## src/rtl/cfg_pkg.sv

```systemverilog
// Shared constants and types for the configuration frame decoder.
package cfg_pkg;

  // Command register address and the first configuration register address.
  localparam int CMD_ADDR = 1;
  localparam int REG_BASE = 2;

  // Opcodes accepted as data on the command register.
  localparam int OP_ARM   = 1;
  localparam int OP_CLEAR = 2;

  // Frame parser position: expecting an address word or a data word.
  typedef enum logic {
    IDLE,
    WAIT_DATA
  } fsm_state_e;

endpackage

```

## src/rtl/cfg_reg_decoder_if.sv

```systemverilog
// Incoming word stream: one word per cycle while din_vld is high.
interface cfg_reg_decoder_if #(
  parameter int DW = 8
);
  logic [DW-1:0] din;
  logic          din_vld;

  modport master (output din, output din_vld);
  modport slave  (input  din, input  din_vld);
endinterface

```

## src/rtl/cfg_arm_timer.sv

```systemverilog
// Re-armable one-shot delay: `expire` pulses for one cycle DELAY cycles after
// the last `load`. A load on the expiry cycle restarts the count instead of
// pulsing; a cancel drops any pending expiry.
module cfg_arm_timer #(
  parameter int DELAY = 10
) (
  input  logic clk,
  input  logic rst,
  input  logic load,
  input  logic cancel,
  output logic expire
);

  localparam int            CW       = $clog2(DELAY + 1);
  localparam logic [CW-1:0] LOAD_VAL = CW'(DELAY);
  localparam logic [CW-1:0] ONE      = CW'(1);

  logic [CW-1:0] cnt_q, cnt_d;
  logic          expire_q, expire_d;

  // Next count and expiry strobe; load wins over cancel and over expiry.
  always_comb begin
    // NOTE: every output of a combinational block gets a default first so no path leaves it unassigned (which would infer a latch).
    cnt_d    = cnt_q;
    expire_d = 1'b0;
    if (load) begin
      cnt_d = LOAD_VAL;
    end else if (cancel) begin
      cnt_d = '0;
    end else if (cnt_q != '0) begin
      cnt_d    = cnt_q - ONE;
      expire_d = (cnt_q == ONE);
    end
  end

  // Count register and registered expiry pulse.
  always_ff @(posedge clk or posedge rst) begin
    if (rst) begin
      cnt_q    <= '0;
      expire_q <= 1'b0;
    end else begin
      // NOTE: state is updated with non-blocking assignments so every flop samples pre-edge values regardless of statement order.
      cnt_q    <= cnt_d;
      expire_q <= expire_d;
    end
  end

  assign expire = expire_q;

endmodule

```

## src/rtl/cfg_reg_decoder.sv

```systemverilog
// Configuration decoder: parses (address, data) word pairs from the byte
// stream, writes the register bank, executes ARM/CLEAR commands and drops
// frames whose data word does not arrive within TIMEOUT cycles.
module cfg_reg_decoder
  import cfg_pkg::*;
#(
  parameter int DW        = 8,
  parameter int NREG      = 4,
  parameter int ARM_DELAY = 10,
  parameter int TIMEOUT   = 1024
) (
  input  logic                 clk,
  input  logic                 rst,
  cfg_reg_decoder_if.slave     bus,
  output logic [NREG*DW-1:0]   reg_out,
  output logic                 wr_pulse,
  output logic                 config_en,
  output logic                 err
);

  localparam int            TW       = $clog2(TIMEOUT);
  localparam logic [TW-1:0] TO_LAST  = TW'(TIMEOUT - 1);
  localparam logic [TW-1:0] TO_ONE   = TW'(1);
  localparam logic [DW-1:0] CMD_A    = DW'(CMD_ADDR);
  localparam logic [DW-1:0] ARM_OP   = DW'(OP_ARM);
  localparam logic [DW-1:0] CLEAR_OP = DW'(OP_CLEAR);

  fsm_state_e    state_q, state_d;
  logic [DW-1:0] addr_q, addr_d;
  logic [TW-1:0] cnt_q, cnt_d;
  logic [DW-1:0] reg_q [NREG];
  logic [DW-1:0] reg_d [NREG];
  logic          wr_pulse_q, wr_pulse_d;
  logic          err_q, err_d;
  logic          arm_load, arm_cancel;
  logic          reg_hit;

  // Frame FSM, timeout count and data-word decode/execute.
  always_comb begin
    state_d    = state_q;
    addr_d     = addr_q;
    cnt_d      = cnt_q;
    reg_d      = reg_q;
    wr_pulse_d = 1'b0;
    err_d      = 1'b0;
    arm_load   = 1'b0;
    arm_cancel = 1'b0;
    reg_hit    = 1'b0;

    case (state_q)
      IDLE: begin
        if (bus.din_vld) begin
          addr_d  = bus.din;
          cnt_d   = '0;
          state_d = WAIT_DATA;
        end
      end

      WAIT_DATA: begin
        if (bus.din_vld) begin
          state_d = IDLE;
          if (addr_q == CMD_A) begin
            if (bus.din == ARM_OP) begin
              arm_load = 1'b1;
            end else if (bus.din == CLEAR_OP) begin
              arm_cancel = 1'b1;
              wr_pulse_d = 1'b1;
              for (int k = 0; k < NREG; k++) reg_d[k] = '0;
            end else begin
              err_d = 1'b1;
            end
          end else begin
            // Full-width compare against each register address; anything
            // else (0x00 or beyond the bank) is rejected.
            for (int k = 0; k < NREG; k++) begin
              if (addr_q == DW'(REG_BASE + k)) begin
                reg_d[k] = bus.din;
                reg_hit  = 1'b1;
              end
            end
            wr_pulse_d = reg_hit;
            err_d      = !reg_hit;
          end
        end else if (cnt_q == TO_LAST) begin
          // Data word overdue: drop the frame and look for a new address.
          err_d   = 1'b1;
          state_d = IDLE;
        end else begin
          cnt_d = cnt_q + TO_ONE;
        end
      end

      default: state_d = IDLE;
    endcase
  end

  // State, address latch, timeout count, register bank and strobes.
  always_ff @(posedge clk or posedge rst) begin
    if (rst) begin
      state_q    <= IDLE;
      addr_q     <= '0;
      cnt_q      <= '0;
      wr_pulse_q <= 1'b0;
      err_q      <= 1'b0;
      // NOTE: the register bank is plain flops and must read zero after reset, so it is reset explicitly here (a RAM-style array would not be).
      for (int k = 0; k < NREG; k++) reg_q[k] <= '0;
    end else begin
      state_q    <= state_d;
      addr_q     <= addr_d;
      cnt_q      <= cnt_d;
      wr_pulse_q <= wr_pulse_d;
      err_q      <= err_d;
      reg_q      <= reg_d;
    end
  end

  cfg_arm_timer #(
    .DELAY (ARM_DELAY)
  ) u_arm_timer (
    .clk    (clk),
    .rst    (rst),
    .load   (arm_load),
    .cancel (arm_cancel),
    .expire (config_en)
  );

  for (genvar k = 0; k < NREG; k++) begin : g_reg_out
    assign reg_out[k*DW +: DW] = reg_q[k];
  end

  assign wr_pulse = wr_pulse_q;
  assign err      = err_q;

endmodule
```

## src/flat_wrapper.sv

```systemverilog
// flat-port wrapper written by rule: the top's interface ports become plain ports
module cfg_reg_decoder_flat import cfg_pkg::*;
#(
  parameter int DW        = 8,
  parameter int NREG      = 4,
  parameter int ARM_DELAY = 10,
  parameter int TIMEOUT   = 1024
)
  (clk, rst, reg_out, wr_pulse, config_en, err, bus_din, bus_din_vld);
  cfg_reg_decoder_if #(.DW(DW)) bus_i ();
  input  logic clk;
  input  logic rst;
  output logic [NREG*DW-1:0] reg_out;
  output logic wr_pulse;
  output logic config_en;
  output logic err;
  input wire logic [$bits(bus_i.din)-1:0] bus_din;
  input wire logic [$bits(bus_i.din_vld)-1:0] bus_din_vld;
  assign bus_i.din = bus_din;
  assign bus_i.din_vld = bus_din_vld;
  cfg_reg_decoder #(.DW(DW), .NREG(NREG), .ARM_DELAY(ARM_DELAY), .TIMEOUT(TIMEOUT)) u_core (.clk(clk), .rst(rst), .bus(bus_i), .reg_out(reg_out), .wr_pulse(wr_pulse), .config_en(config_en), .err(err));
endmodule
```

## config.mk

```make
export PLATFORM = asap7
export DESIGN_NAME = cfg_reg_decoder_flat
export DESIGN_NICKNAME = d
export VERILOG_FILES = /design/src/rtl/cfg_pkg.sv /design/src/rtl/cfg_reg_decoder_if.sv /design/src/rtl/cfg_arm_timer.sv /design/src/rtl/cfg_reg_decoder.sv /design/src/flat_wrapper.sv
export SDC_FILE = /design/constraint.sdc
export NUM_CORES = 1
export LEC_CHECK = 0
export BUFFER_PORTS_ARGS = -buffer_cell BUFx3_ASAP7_75t_R
export CAP_MARGIN = 20
export CORE_MARGIN = 1.2
export CORE_UTILIZATION = 30
export CORNER = TC
export CTS_BUF_LIST = BUFx16f_ASAP7_75t_R
export DETAILED_ROUTE_END_ITERATION = 10
export PLACE_DENSITY = 0.54
export SLEW_MARGIN = 20
export SYNTH_ARGS = -nofsm -noshare
export SYNTH_HDL_FRONTEND = slang
export SYNTH_HIERARCHICAL = 1
export SYNTH_MINIMUM_KEEP_SIZE = 0
export SYNTH_SLANG_ARGS = --single-unit
export TNS_END_PERCENT = 20
```

## constraint.sdc

```tcl
# times in ps, capacitances in fF
create_clock -name clk -period 500 [get_ports clk]
set_input_delay 50 -clock clk [delete_from_list [all_inputs] [get_ports clk]]
set_output_delay 50 -clock clk [all_outputs]
set_load 1 [all_outputs]
```

# After elaboration in Yosys (flattened, before gate mapping)
# Cells that the tools add are included.
# classes
reduce_logical	13
n_eq_ne	14
n_addsub	2
muxes	46
bitwise_logic	1
# op_table
cell	count
$mux 32	3
$mux 8	4
$mux 1	31
$mux 10	3
$eq 8x2->1 const B	3
$pmux 10 s2	1
$reduce_and 5->1	4
$eq 8x1->1 const B	2
$eq 8x3->1 const B	2
$mux 4	3
$add 10x1->10 const B	1
$eq 10x10->1 const B	1
$ne 2x2->1 const B	5
$reduce_bool 2->1	4
$eq 4x1->1 const B	1
$reduce_bool 4->1	1
$sub 4x1->4 const B	1
$reduce_and 3->1	1
$reduce_bool 3->1	1
$pmux 1 s2	1
$reduce_and 2->1	1
$logic_not 1->1	1
$not 1->1	1
# word_totals
out_inout_bits	35
inputBits	11
ff_bits	58
elab_cells	87

# Longest topological paths before layout
# Gate-level depths: netlist of run 1.
# depth
word_depth	12
ltp_mapped	8
depth_no_buf	7

# By module
# Netlist of run 1, hierarchy kept.
# by_module_without_submodules
mod	seq_area_each_um2	cells_per_inst	n_inst	area_per_inst_um2
cfg_reg_decoder	20.091	284	1	40.547
cfg_arm_timer	1.895	28	1	3.630

# Least setup slack after synthesis of run 1
# OpenSTA, ideal clock, no wires.
# synth_timing
path_type	register to register
startpoint	register u_core.cnt_q[2]
endpoint	register u_core.cnt_q[6]
t_required_ps	480.8
path_buffers	0
path_stages_with_launch	6
t_arrival_ps	263.4
slack_ps	217.3
cell_sequence	DFFASRHQNx1 -> OR5x1 -> NOR3x1 -> OR3x1 -> OA211x2 -> AO21x1
# synth_via
elab_chain_len	4
elab_cells_between_ends	7
# synth_rtl
item	line_no	text
from (decl)	cfg_reg_decoder.sv:30	logic [TW-1:0] cnt_q, cnt_d;
from (signal assigned)	cfg_reg_decoder.sv:110	cnt_q <= cnt_d;
$add 10x1->10	cfg_reg_decoder.sv:89	cnt_d = cnt_q + TO_ONE;
$mux 10	cfg_reg_decoder.sv:84	end else if (cnt_q == TO_LAST) begin
$mux 10	cfg_reg_decoder.sv:60	if (bus.din_vld) begin
$pmux 10 s2	cfg_reg_decoder.sv:50	case (state_q)
# Several ways; a longest one is shown, not always the timed one. The select of a mux whose other input is x is not followed.
# A chain may end at the register's enable or synchronous reset.

# Worst setup path in the final report of run 1
# layout_timing
startpoint	register u_core.state_q
endpoint	register u_core.u_arm_timer.cnt_q[1]
# layout_via
elab_chain_len	3
elab_cells_between_ends	5
# layout_rtl
item	line_no	text
from (decl)	cfg_reg_decoder.sv:28	fsm_state_e state_q, state_d;
from (signal assigned)	cfg_reg_decoder.sv:108	state_q <= state_d;
$mux 1 (*)	cfg_reg_decoder.sv:50	
via u_core.arm_cancel	cfg_reg_decoder.sv:35	logic arm_load, arm_cancel;
$mux 4	cfg_arm_timer.sv:28	end else if (cancel) begin
$mux 4	cfg_arm_timer.sv:26	if (load) begin
to (signal assigned)	cfg_arm_timer.sv:43	cnt_q <= cnt_d;
to (decl)	cfg_arm_timer.sv:18	logic [CW-1:0] cnt_q, cnt_d;
# The timed path passes the listed nets; every way through them passes the cells marked *.

==> results of run 1 <==
-- cell usage after synthesis (5+ instances only) --
library cell              n
AND3x1_ASAP7_75t_R        8
OR4x1_ASAP7_75t_R         9
BUFx2_ASAP7_75t_R         9
AND2x2_ASAP7_75t_R        6
DFFASRHQNx1_ASAP7_75t_R  58
NOR2x1_ASAP7_75t_R        8
OA21x2_ASAP7_75t_R       44
INVx1_ASAP7_75t_R        61
AO21x2_ASAP7_75t_R        5
OR3x1_ASAP7_75t_R        13
NAND2x1_ASAP7_75t_R      40
-- power breakdown --
part	switching (uW)	internal [uW]	leakage, uW	total [uW]
sequential	13.5	113	0.00976	127
combinational	26.7	25.4	0.0252	52.0
clock	62.8	126	0.00491	189
-- critical path, delay by kind of cell (launching register included) --
kind | cells | cell delay (ps)
AND/OR/NAND/NOR | 4 | 118
buffers and inverters | 2 | 72
flip-flops | 1 | 109
-- placed cells by master, fill, tap and decap left out, drive strengths merged --
master     count
AND3           8
INV           67
OA211          4
OR5            4
OR4            9
AO22           1
AO211          3
NAND2         40
OA21          44
OAI21          4
OAI22          1
AOI21          2
OR3           15
AND2           6
BUF           56
OR2            3
AO32           4
XNOR2          2
NOR3           3
TIEHI         58
NOR2           9
AND5           2
AND4           4
DFFASRHQN     58
AO21           9
-- cell type report --
class                           instances  area, sq um  area share
Sequential cell                        58        21.99      0.3948
Multi-Input combinational cell        177        18.17      0.3262
Timing Repair Buffer                   47        4.520     0.08115
Clock buffer                            9        2.887     0.05183
Inverter                               61        2.683     0.04817
Tap cell                               88        2.566     0.04607
Tie cell                               58        2.537     0.04555
Clock inverter                          6       0.3499    0.006283
-- stage by stage --
stage	hold slack, ps	area (sq um)	setup WS, ps
after floorplan	39.51	46.63	217.3
after global placement	60.67	51.88	188.5
after detailed placement	60.36	51.88	186.3
after CTS	12.53	55.11	184.4
after global routing	12.59	55.70	173.7
final	13.38	55.70	179.7
-- registers in the layout (all words and copies together) (netlist names) --
signal / count
u_core/reg_out: 32
u_core/cnt_q: 10
u_core/addr_q: 8
u_core/u_arm_timer/cnt_q: 4
u_core/err: 1
u_core/state_q: 1
u_core/u_arm_timer/expire: 1
u_core/wr_pulse: 1
-- cell families after synthesis --
group,after synthesis,share of synthesized area
AO/OA/AOI/OAI,72,0.1802
other,2,0.001980
buffers and inverters,75,0.08911
AND/OR/NAND/NOR,103,0.2238
XOR/XNOR,2,0.007261
flip-flops,58,0.4977
-- metal layers --
metal  vias to the layer above  GRT usage  routed length (microns)
M1                        1162          -                        -
M2                        1663     0.1212                      353
M5                           0    0.01679                       27
M6                           0          0                        0
M4                          29    0.02245                       83
M7                           -          0                        0
M3                         161    0.09460                      400
-- path summary, 6_finish.rpt --
path                                                            to  slack [ps]  cells after the start
setup / recovery           u_core/u_arm_timer/cnt_q[1]$_DFFE_PP0P_         180                      6
hold / removal             u_core/u_arm_timer/cnt_q[1]$_DFFE_PP0P_          13                      2
setup reg to reg           u_core/u_arm_timer/cnt_q[1]$_DFFE_PP0P_         180                      6
hold reg to reg                        u_core/cnt_q[5]$_DFFE_PP0P_          68                      1
max in group asynchronous            u_core/reg_out[9]$_DFFE_PP0P_         420                      3
min in group clk                      u_core/addr_q[3]$_DFFE_PP0P_          29                      2
==> summary.md, run 1 <==
| Metric | Value |
|---|---|
| Count of final max-slew check failures | 0 |
| Total negative setup slack | 0 ps |
| VDD IR-drop max | 2340 uV |
| Top fanout value on the critical path | 15 |
| Origin of the worst setup path | u_core/state_q$_DFF_PP0_ |
| Num ports | 46 |
| Total overflow reported by the global router | 0 |
| PD cells | 6596 mW/mm^2 |
| Crit start category | register |
| Cts hold-fix bufs | 0 |
| Fraction of layout cells with a size suffix above 1 | 0.3245 |
| Max Clock Skew | 3.336 ps |
| Number of fill cells | 730 |
| Clock latency on the worst-skew pair | 46 ps |
| Final ANT Viol Nets | 0 |
| Crit end category | register |
| TritonCTS clock tree | done |
| Lkg Pwr | 0.03984 uW |
| Run status | finished clean |
| Number of nets in the layout | 423 |
| Final hold violations | 0 |
| Clock buffer count from CTS | 9 |
| Share of synthesized flip-flops with an asynchronous set or reset | 1.000 |
| H-tree levels | 3 |
| Clock transition time at the flip-flop clock pins of the worst setup and hold paths | 10 ps |
| Die height | 14.53 microns |
| Yosys warnings | 34 |
| Number of cells after detailed placement | 487 |
| Maximum number of pins on one net before global-route repair | 54 |
| Cell area after technology mapping | 44.18 sq um |
| Cts repair resizes | 0 |
| Cell type contributing the most total cell area after synthesis | DFFASRHQNx1_ASAP7_75t_R |
| Die span in x | 14.53 microns |
| Worst relative slew slack | 0.4300 |
| Final period utilization | 0.6405 |
| Core area | 143.1 sq um |
| Actual slew at the worst max-slew pin | 182.4 ps |
| Netlist cell types | 32 |
| Share of the synthesized area in the top cell type | 0.4977 |
| Drt pass-1 iters | 3 |
| Via-to-Cell Ratio | 5.982 |
| Syn Inst Count | 312 |
| Average routed wire per standard cell | 1.714 microns |
| Routability-driven placement congestion ratio | 0.5503 |
| Number of core rows | 44 |
| Final Non-Filler Cells | 504 |
| Number of storage elements in the synthesis netlist | 58 |
| Initial cell density of the core | 0.3088 |
| Vias after detailed routing | 3015 |
| Data arrival at the endpoint of the critical path | 348 ps |
| Highest Clock Rate | 3.122 GHz |
| Type of the setup path with the least slack | reg2reg |
| Leading register cell type out of synthesis | DFFASRHQNx1_ASAP7_75t_R |
| # setup viols final | 0 |
| Number of global-route vias before repair | 2753 |
| Slowest CP cell | DFFASRHQNx1_ASAP7_75t_R |
| Unrepaired setup endpoints after global routing | false |
| Class of the tightest hold or removal check | in2async |
| Number of port buffers | 45 |
| Floorplan die area | 211.2 sq um |
| Total inserted antenna cells | 0 |
| Maximum count of clock buffers along a single path | 2 |
| Required time of the critical path | 527 ps |
| Leading cell types by total area after synthesis | DFFASRHQNx1_ASAP7_75t_R, OA21x2_ASAP7_75t_R, NAND2x1_ASAP7_75t_R, INVx1_ASAP7_75t_R, OR3x1_ASAP7_75t_R |
| Post-detailed-routing wire length | 864 microns |
| Global-route wire length before repair | 1377 microns |
| Clock period minus worst slack | 320.3 ps |
| Worst r2r src | u_core/state_q$_DFF_PP0_ |
| Syn_area_per_cell | 0.1416 sq um |
| TritonCTS sink count | 58 |
| Portion of the post-synthesis area used by sequential elements | 0.4977 |
| GRT Util Overall | 0.05191 |
| Detailed-placement wirelength estimate | 625.8 microns |
| Slowest stage delay, CP | 109 ps |
| Root buffer cell | BUFx16f_ASAP7_75t_R |
| CP most frequent cell | INVx1_ASAP7_75t_R |
| Setup Fix Bufs, Post-CTS | 0 |
| Utilization of the core after routing | 0.3893 |
| Max-cap violation count | 0 |
| Initial DRC Count | 63 |
| Synthesis-to-layout area growth | 26.07% |
| Design Power | 367.4 uW |
| Number of design rule violations left after detail routing | 0 |
| List of cells traversed by the critical path | INVx1 -> AND2x2 -> AND3x1 -> INVx1 -> AND4x2 -> OR3x2 |
Power figures use the tool's default switching activity.
==> run 2: changes to the inputs <==
- ABC_AREA: default -> 1
- PLACE_DENSITY: 0.54 -> 0.53
- clock period: 500 -> 326 ps (I/O delays scaled with it)
==> summary.md, run 2 <==
| Metric | Value |
|---|---|
| Run status | finished clean |
| Actual slew at the worst max-slew pin | 103.3 ps (-79.11 ps) |
| H-tree levels | 3 (unchanged) |
| Maximum number of pins on one net before global-route repair | 54 (unchanged) |
| Post-detailed-routing wire length | 968 microns (+12%) |
| Wire length the detailed router placed on M2 | 426 microns (+21%) |
| Global-route wire length before repair | 1588 microns (+15%) |
| M3 layer wire length in the routed design | 449 microns (+12%) |
| Top post-synthesis cells by count | INVx1_ASAP7_75t_R, DFFASRHQNx1_ASAP7_75t_R, OAI21x1_ASAP7_75t_R |
| Top fanout value on the critical path | 14 (-1) |
| Fraction of power spent switching nets | 0.3465 (+0.06617) |
| Netlist cell types | 32 (unchanged) |
| Die span in x | 15.62 microns (+7.5%) |
| Drt pass-1 iters | 3 (unchanged) |
| Count of final max-slew check failures | 0 (unchanged) |
| Crit start category | register |
| Most frequent standard cell in the layout excluding fill and tap cells | INVx1_ASAP7_75t_R |
| Initial cell density of the core | 0.3072 (-0.001596) |
| Clock transition time at the flip-flop clock pins of the worst setup and hold paths | 9 ps (about the same) |
| Cell type contributing the most total cell area after synthesis | DFFASRHQNx1_ASAP7_75t_R |
| Die height | 15.62 microns (+7.5%) |
| Max reg flops | 32 (unchanged) |
| Num ports | 46 (unchanged) |
| Yosys warnings | 34 (unchanged) |
| Highest Clock Rate | 3.509 GHz (+12%) |
| Internal | 624.8 uW (+140%) |
| Routability-driven placement congestion ratio | 0.5497 (-0.11%) |
| Final ANT Viol Nets | 0 (unchanged) |
| Worst relative slew slack | 0.6772 (+0.2472) |
| Type of the setup path with the least slack | reg2reg |
| Crit end category | register |
| Total inserted antenna cells | 0 (unchanged) |
| Clock share of power | 0.305 (-0.208) |
| Comb power frac | 0.367 (+0.225) |
| VDD IR-drop max | 3289 uV (+41%) |
| Vias after detailed routing | 3305 (+9.6%) |
| Fraction of layout cells with a size suffix above 1 | 0.2594 (-0.06511) |
| Number of global-route vias before repair | 3180 (+16%) |
| # setup viols final | 0 (unchanged) |
| Number of nets in the layout | 485 (+15%) |
| Post-route standard cell area excluding fillers | 64.92 sq um (+17%) |
| Clock buffer count from CTS | 9 (unchanged) |
| GRT Util Overall | 0.05143 (-0.0004737) |
| Max Clock Skew | 3.523 ps (+0.1872 ps) |
| Detailed-placement wirelength estimate | 743.7 microns (+19%) |
| Number of design rule violations left after detail routing | 0 (unchanged) |
| Cell area after technology mapping | 52.46 sq um (+19%) |
| Core area | 170.8 sq um (+19%) |
| Amount of wire on M4 after detailed routing | 58 microns (-30%) |
| Switching power summed over all nets | 331.3 uW (+220%) |
| Syn_area_per_cell | 0.1441 sq um (+1.8%) |
| PD cells | 14730 mW/mm^2 (+120%) |
| Number of fill cells | 850 (+16%) |
| Portion of the post-synthesis area used by sequential elements | 0.4191 (-0.07857) |
| Via-to-Cell Ratio | 5.758 (-3.7%) |
| Class of the tightest hold or removal check | in2reg |
| Setup Fix Bufs, Post-CTS | 0 (unchanged) |
| Highest-count cells in the layout ignoring fill and taps | INVx1_ASAP7_75t_R, DFFASRHQNx1_ASAP7_75t_R, TIEHIx1_ASAP7_75t_R |
| Share of synthesized flip-flops with an asynchronous set or reset | 1.000 (unchanged) |
| Total negative setup slack | 0 ps (unchanged) |
| Final period utilization | 0.8742 (+0.2337) |
| Clock period minus worst slack | 285.0 ps (-35.26 ps) |
| Initial DRC Count | 45 (-29%) |
| Synthesis-to-layout area growth | 23.76% |
| Total overflow reported by the global router | 0 (unchanged) |
| Unrepaired setup endpoints after global routing | false |
| Floorplan die area | 244.1 sq um (+16%) |
| TritonCTS sink count | 58 (unchanged) |
| Number of storage elements in the synthesis netlist | 58 (unchanged) |
| Sequential fraction of design power | 0.328 (-0.017) |
| Leading register cell type out of synthesis | DFFASRHQNx1_ASAP7_75t_R |
| Syn Inst Count | 364 (+17%) |
| Leading cell types by total area after synthesis | DFFASRHQNx1_ASAP7_75t_R, NAND3x1_ASAP7_75t_R, OAI21x1_ASAP7_75t_R, NOR2x1_ASAP7_75t_R, NAND2x2_ASAP7_75t_R |
| Root buffer cell | BUFx16f_ASAP7_75t_R |
| TritonCTS clock tree | done |
| Number of port buffers | 45 (unchanged) |
| Share of the synthesized area in the top cell type | 0.4191 (-0.07857) |
| Number of core rows | 48 (+9.1%) |
| Max-cap violation count | 0 (unchanged) |
| Maximum count of clock buffers along a single path | 2 (unchanged) |
| Final hold violations | 0 (unchanged) |
| Average routed wire per standard cell | 1.686 microns (-1.6%) |
| Leading cell type by number of instances after synthesis | INVx1_ASAP7_75t_R |
| Area of placed instances | 61.06 sq um (+18%) |
| Clock latency on the worst-skew pair | 47 ps (about the same) |
| Required time of the critical path | 353 ps (-175 ps) |
| Lkg Pwr | 0.04664 uW (+17%) |
| Data arrival at the endpoint of the critical path | 312 ps (-36 ps) |
[run 2: cell types whose count changed in the layout (fill, tap and decap cells not counted), sizes merged, moves of 5 or more]
cell / change
OA21: -41
NOR2: +30
INV: +11
NAND3: +33
BUF: +9
AND3: -5
AOI21: +10
OAI21: +36
XOR2: +6
OR3: -12
[run 2: timing repair]
item,in CTS,in global routing
hold buffers,1,0
gates resized for setup,0,0
hold endpoints to repair,5,0
[run 2: path summary, 6_finish.rpt]
kind / startpoint / to / slack (ps) / depth (start not counted)
worst max register to register: u_core/addr_q[0]$_DFFE_PP0P_ / u_core/reg_out[13]$_DFFE_PP0P_ / 41 / 7
worst min-delay path: bus_din[4] / u_core/addr_q[4]$_DFFE_PP0P_ / 9 / 2
min in group asynchronous: rst / u_core/u_arm_timer/cnt_q[3]$_DFFE_PP0P_ / 12 / 3
worst min register to register: u_core/reg_out[30]$_DFFE_PP0P_ / u_core/reg_out[30]$_DFFE_PP0P_ / 57 / 1
worst max-delay path: u_core/addr_q[0]$_DFFE_PP0P_ / u_core/reg_out[13]$_DFFE_PP0P_ / 41 / 7
max in group asynchronous: rst / u_core/reg_out[16]$_DFFE_PP0P_ / 237 / 4
[run 2: metal layers]
metal | part of all wire | GRT usage
M7 | 0 | 0
M5 | 0.035 | 0.02054
M6 | 0 | 0
M4 | 0.060 | 0.01829
M3 | 0.46 | 0.09416
M2 | 0.44 | 0.1203
[run 2: cell type report]
cell class                      instances  area, sq um  share of cell area
Multi-Input combinational cell        219        25.75              0.3966
Sequential cell                        58        21.99              0.3386
Timing Repair Buffer                   56        5.322             0.08197
Inverter                               72        3.295             0.05075
Clock buffer                            9        2.887             0.04446
Tap cell                               96        2.799             0.04312
Tie cell                               58        2.537             0.03907
Clock inverter                          6       0.3499            0.005390
[run 2: logic make-up (layout without fill, tap and decap cells)]
kind of cell,count (synthesis),after routing,synth area share
flops,58,58,0.4191
compound gates,66,66,0.1398
buf+inv,85,143,0.08838
simple gates,147,147,0.3327
xor+xnor,6,6,0.01834
other cells,2,58,0.001668
[run 2: per-stage QoR]
stage	hold slack (ps)	instances	util	power [uW]	setup slack (ps)
global placement	43.14	556	0.3576	666.5	48.25
global route	7.698	574	0.3802	995.1	32.18
CTS	6.693	572	0.3770	963.5	45.03
detailed placement	42.33	556	0.3576	670.6	45.32
floorplan	22.11	420	-	573.2	23.90
finish	9.079	574	0.3802	956.1	41.01
[run 2: critical path, stage by stage (launching register included)]
cell                     delay [ps]
DFFASRHQNx1_ASAP7_75t_R          77
INVx3_ASAP7_75t_R                18
AND4x2_ASAP7_75t_R               41
NAND2x2_ASAP7_75t_R              14
OAI21x1_ASAP7_75t_R              26
BUFx3_ASAP7_75t_R                45
OAI21x1_ASAP7_75t_R              22
NAND2x2_ASAP7_75t_R              15
[run 2: power groups by stage]
stage                     sequential, uW  clock, uW  combinational (uW)
after floorplan                      312          0                 262
after global placement               316          0                 350
after detailed placement             317          0                 353
after CTS                            315        294                 354
after global routing                 319        303                 373
final                                314        291                 351
==> run 3: changes to the inputs <==
- PLACE_DENSITY: 0.53 -> default
- PLACE_DENSITY_LB_ADDON: default -> 0.2
==> summary.md, run 3 (synthesis gave the netlist of run 2 again) <==
| Metric | Value |
|---|---|
| Run status | finished clean |
| Depth of the worst hold-timing path | 2 (unchanged) |
| List of cells traversed by the critical path | NAND2x1 -> OR3x1 -> NOR2x1 -> AND3x1 -> NOR2x1 -> AND4x2 -> AOI21x1 |
| Initial DRC Count | 64 (+42%) |
| Final ANT Viol Nets | 0 (unchanged) |
| Number of fill cells | 861 (+1.3%) |
| Cts repair resizes | 0 (unchanged) |
| VDD IR-drop max | 3624 uV (+10%) |
| Number of port buffers | 45 (unchanged) |
| Average routed wire per standard cell | 1.734 microns (+2.8%) |
| TritonCTS sink count | 58 (unchanged) |
| Fraction of layout cells with a size suffix above 1 | 0.2604 (+0.001002) |
| M4 Usage GRT | 0.01540 (-0.002887) |
| Max-cap violation count | 0 (unchanged) |
| Detailed-placement wirelength estimate | 761.9 microns (+2.4%) |
| R2r setup slk | 35 ps (-6 ps) |
| Worst min-delay path endpoint | u_core/addr_q[5]$_DFFE_PP0P_ |
| Root buffer cell | BUFx16f_ASAP7_75t_R |
| Crit start category | register |
| H-tree levels | 3 (unchanged) |
| Total overflow reported by the global router | 0 (unchanged) |
| Fraction of M2 tracks used by global routing | 0.1214 (+0.001150) |
| Floorplan die area | 244.1 sq um (unchanged) |
| Clock transition time at the flip-flop clock pins of the worst setup and hold paths | 10 ps (about the same) |
| Count of final max-slew check failures | 0 (unchanged) |
| Clock buffer count from CTS | 9 (unchanged) |
| Number of global-route vias before repair | 3235 (+1.7%) |
| Max Clock Skew | 4.000 ps (+0.4773 ps) |
| Routability-driven placement congestion ratio | 0.5481 (-0.29%) |
| Most frequent standard cell in the layout excluding fill and tap cells | INVx1_ASAP7_75t_R |
| Final period utilization | 0.8936 (+0.01936) |
| Crit end category | register |
| Required time of the critical path | 352 ps (about the same) |
| Initial cell density of the core | 0.3072 (unchanged) |
| Via-to-Cell Ratio | 5.839 (+1.4%) |
| Post-detailed-routing wire length | 999 microns (+3.2%) |
| Worst relative slew slack | 0.6699 (-0.007313) |
| Synthesis-to-layout area growth | 24.12% |
| Maximum count of clock buffers along a single path | 2 (unchanged) |
| Reg-to-reg endpoint | u_core/u_arm_timer/cnt_q[3]$_DFFE_PP0P_ |
| Global-route wire length before repair | 1638 microns (+3.1%) |
| CP most frequent cell | NOR2x1_ASAP7_75t_R |
| Number of nets in the layout | 487 (+0.41%) |
| Cells on worst reg2reg path | 7 (unchanged) |
| Slowest CP cell | DFFASRHQNx1_ASAP7_75t_R |
| Setup Fix Bufs, Post-CTS | 0 (unchanged) |
| Max reg flops | 32 (unchanged) |
| Die height | 15.62 microns (unchanged) |
| Drt pass-1 iters | 3 (unchanged) |
| Maximum number of pins on one net before global-route repair | 54 (unchanged) |
| Clock period minus worst slack | 291.3 ps (+6.312 ps) |
| # setup viols final | 0 (unchanged) |
| Core area | 170.8 sq um (unchanged) |
| Num ports | 46 (unchanged) |
| Unrepaired setup endpoints after global routing | false |
| Highest-count cells in the layout ignoring fill and taps | INVx1_ASAP7_75t_R, DFFASRHQNx1_ASAP7_75t_R, TIEHIx1_ASAP7_75t_R |
| Top fanout value on the critical path | 5 (-9) |
| Class of the tightest hold or removal check | in2reg |
| Post-route standard cell area excluding fillers | 65.11 sq um (+0.29%) |
| Launch point of the worst hold path | bus_din[5] |
| Vias after detailed routing | 3363 (+1.8%) |
| Number of core rows | 48 (unchanged) |
| Final hold violations | 0 (unchanged) |
| Total inserted antenna cells | 0 (unchanged) |
| Lkg Pwr | 0.04699 uW (+0.76%) |
| Number of design rule violations left after detail routing | 0 (unchanged) |
| Layer with the highest usage | M2 |
| TritonCTS clock tree | done |
| Total negative setup slack | 0 ps (unchanged) |
| PD cells | 14700 mW/mm^2 (-0.18%) |
| Slowest stage delay, CP | 73 ps (-5 ps) |
| Worst r2r src | u_core/addr_q[3]$_DFFE_PP0P_ |
| Pre-CTS WS | 36.03 ps (-9.296 ps) |
| Type of the setup path with the least slack | reg2reg |
| Clock latency on the worst-skew pair | 47 ps (about the same) |
| M3 track demand over resource in global routing | 0.1010 (+0.006796) |
| Area of placed instances | 61.24 sq um (+0.29%) |
| Actual slew at the worst max-slew pin | 105.6 ps (+2.340 ps) |
| Slack of the critical path | 34.69 ps (-6.312 ps) |
| Highest Clock Rate | 3.433 GHz (-2.2%) |
| Die span in x | 15.62 microns (unchanged) |
| GRT Util Overall | 0.05343 (+0.001999) |
| Data arrival at the endpoint of the critical path | 317 ps (+5 ps) |
| Design Power | 957.2 uW (+0.12%) |
-- run 3: cell types whose count changed in the layout (fill, tap and decap cells not counted) --
cell | before | now
INVx1_ASAP7_75t_R | 65 | 66
BUFx3_ASAP7_75t_R | 52 | 54
BUFx12_ASAP7_75t_R | 1 | 0
BUFx12f_ASAP7_75t_R | 0 | 1
INVx2_ASAP7_75t_R | 11 | 10
-- run 3: repair_timing --
item / 4_1_cts / 5_1_grt
hold endpoints to repair: 5 / 0
endpoints found under the setup margin: 0 / 0
hold buffers: 1 / 0
-- run 3: worst max-delay path by stage --
stage	startpoint	to	depth (start not counted)
5_1_grt	u_core/addr_q[3]$_DFFE_PP0P_	u_core/u_arm_timer/cnt_q[3]$_DFFE_PP0P_	7
3_3_place_gp	u_core/addr_q[3]$_DFFE_PP0P_	u_core/u_arm_timer/cnt_q[3]$_DFFE_PP0P_	7
2_1_floorplan	u_core/addr_q[3]$_DFFE_PP0P_	u_core/u_arm_timer/cnt_q[3]$_DFFE_PP0P_	8
3_5_place_dp	u_core/addr_q[3]$_DFFE_PP0P_	u_core/u_arm_timer/cnt_q[3]$_DFFE_PP0P_	7
6_report	u_core/addr_q[3]$_DFFE_PP0P_	u_core/u_arm_timer/cnt_q[3]$_DFFE_PP0P_	7
4_1_cts	u_core/addr_q[3]$_DFFE_PP0P_	u_core/u_arm_timer/cnt_q[3]$_DFFE_PP0P_	7
-- run 3: power by group --
part	switching, uW	leakage [uW]	internal [uW]	total, uW
sequential	46.7	0.00932	267	313
combinational	186	0.0328	166	353
clock	98.7	0.00489	193	291
-- run 3: layout make-up --
cell class	count	area, sq um	area share
well taps	96	2.799	0.04299
tie cells	58	2.537	0.03896
clock buffers	9	2.887	0.04433
repair buffers	58	5.526	0.08486
multi-input cells	219	25.75	0.3954
flip-flops and latches	58	21.99	0.3377
inverters	72	3.295	0.05060
clock inverters	6	0.3353	0.005150
-- run 3: critical path, delay by kind of cell (launching register included) --
| kind | cells | cell delay (ps) |
|---|---|---|
| compound gates | 1 | 14 |
| flops | 1 | 73 |
| simple gates | 6 | 182 |
-- run 3: stage by stage --
stage                       util  hold WS, ps  std cells
final                     0.3813        8.867        576
after floorplan                -        22.11        420
after CTS                 0.3779        5.888        574
after global placement    0.3586        41.78        558
after global routing      0.3813        6.766        576
after detailed placement  0.3586        42.07        558
-- run 3: routing by layer --
metal  vias to the layer above  wire length, microns
M1                        1319                     -
M7                           -                     0
M5                           0                    41
M2                        1879                   434
M4                          36                    54
M3                         129                   469
M6                           0                     0
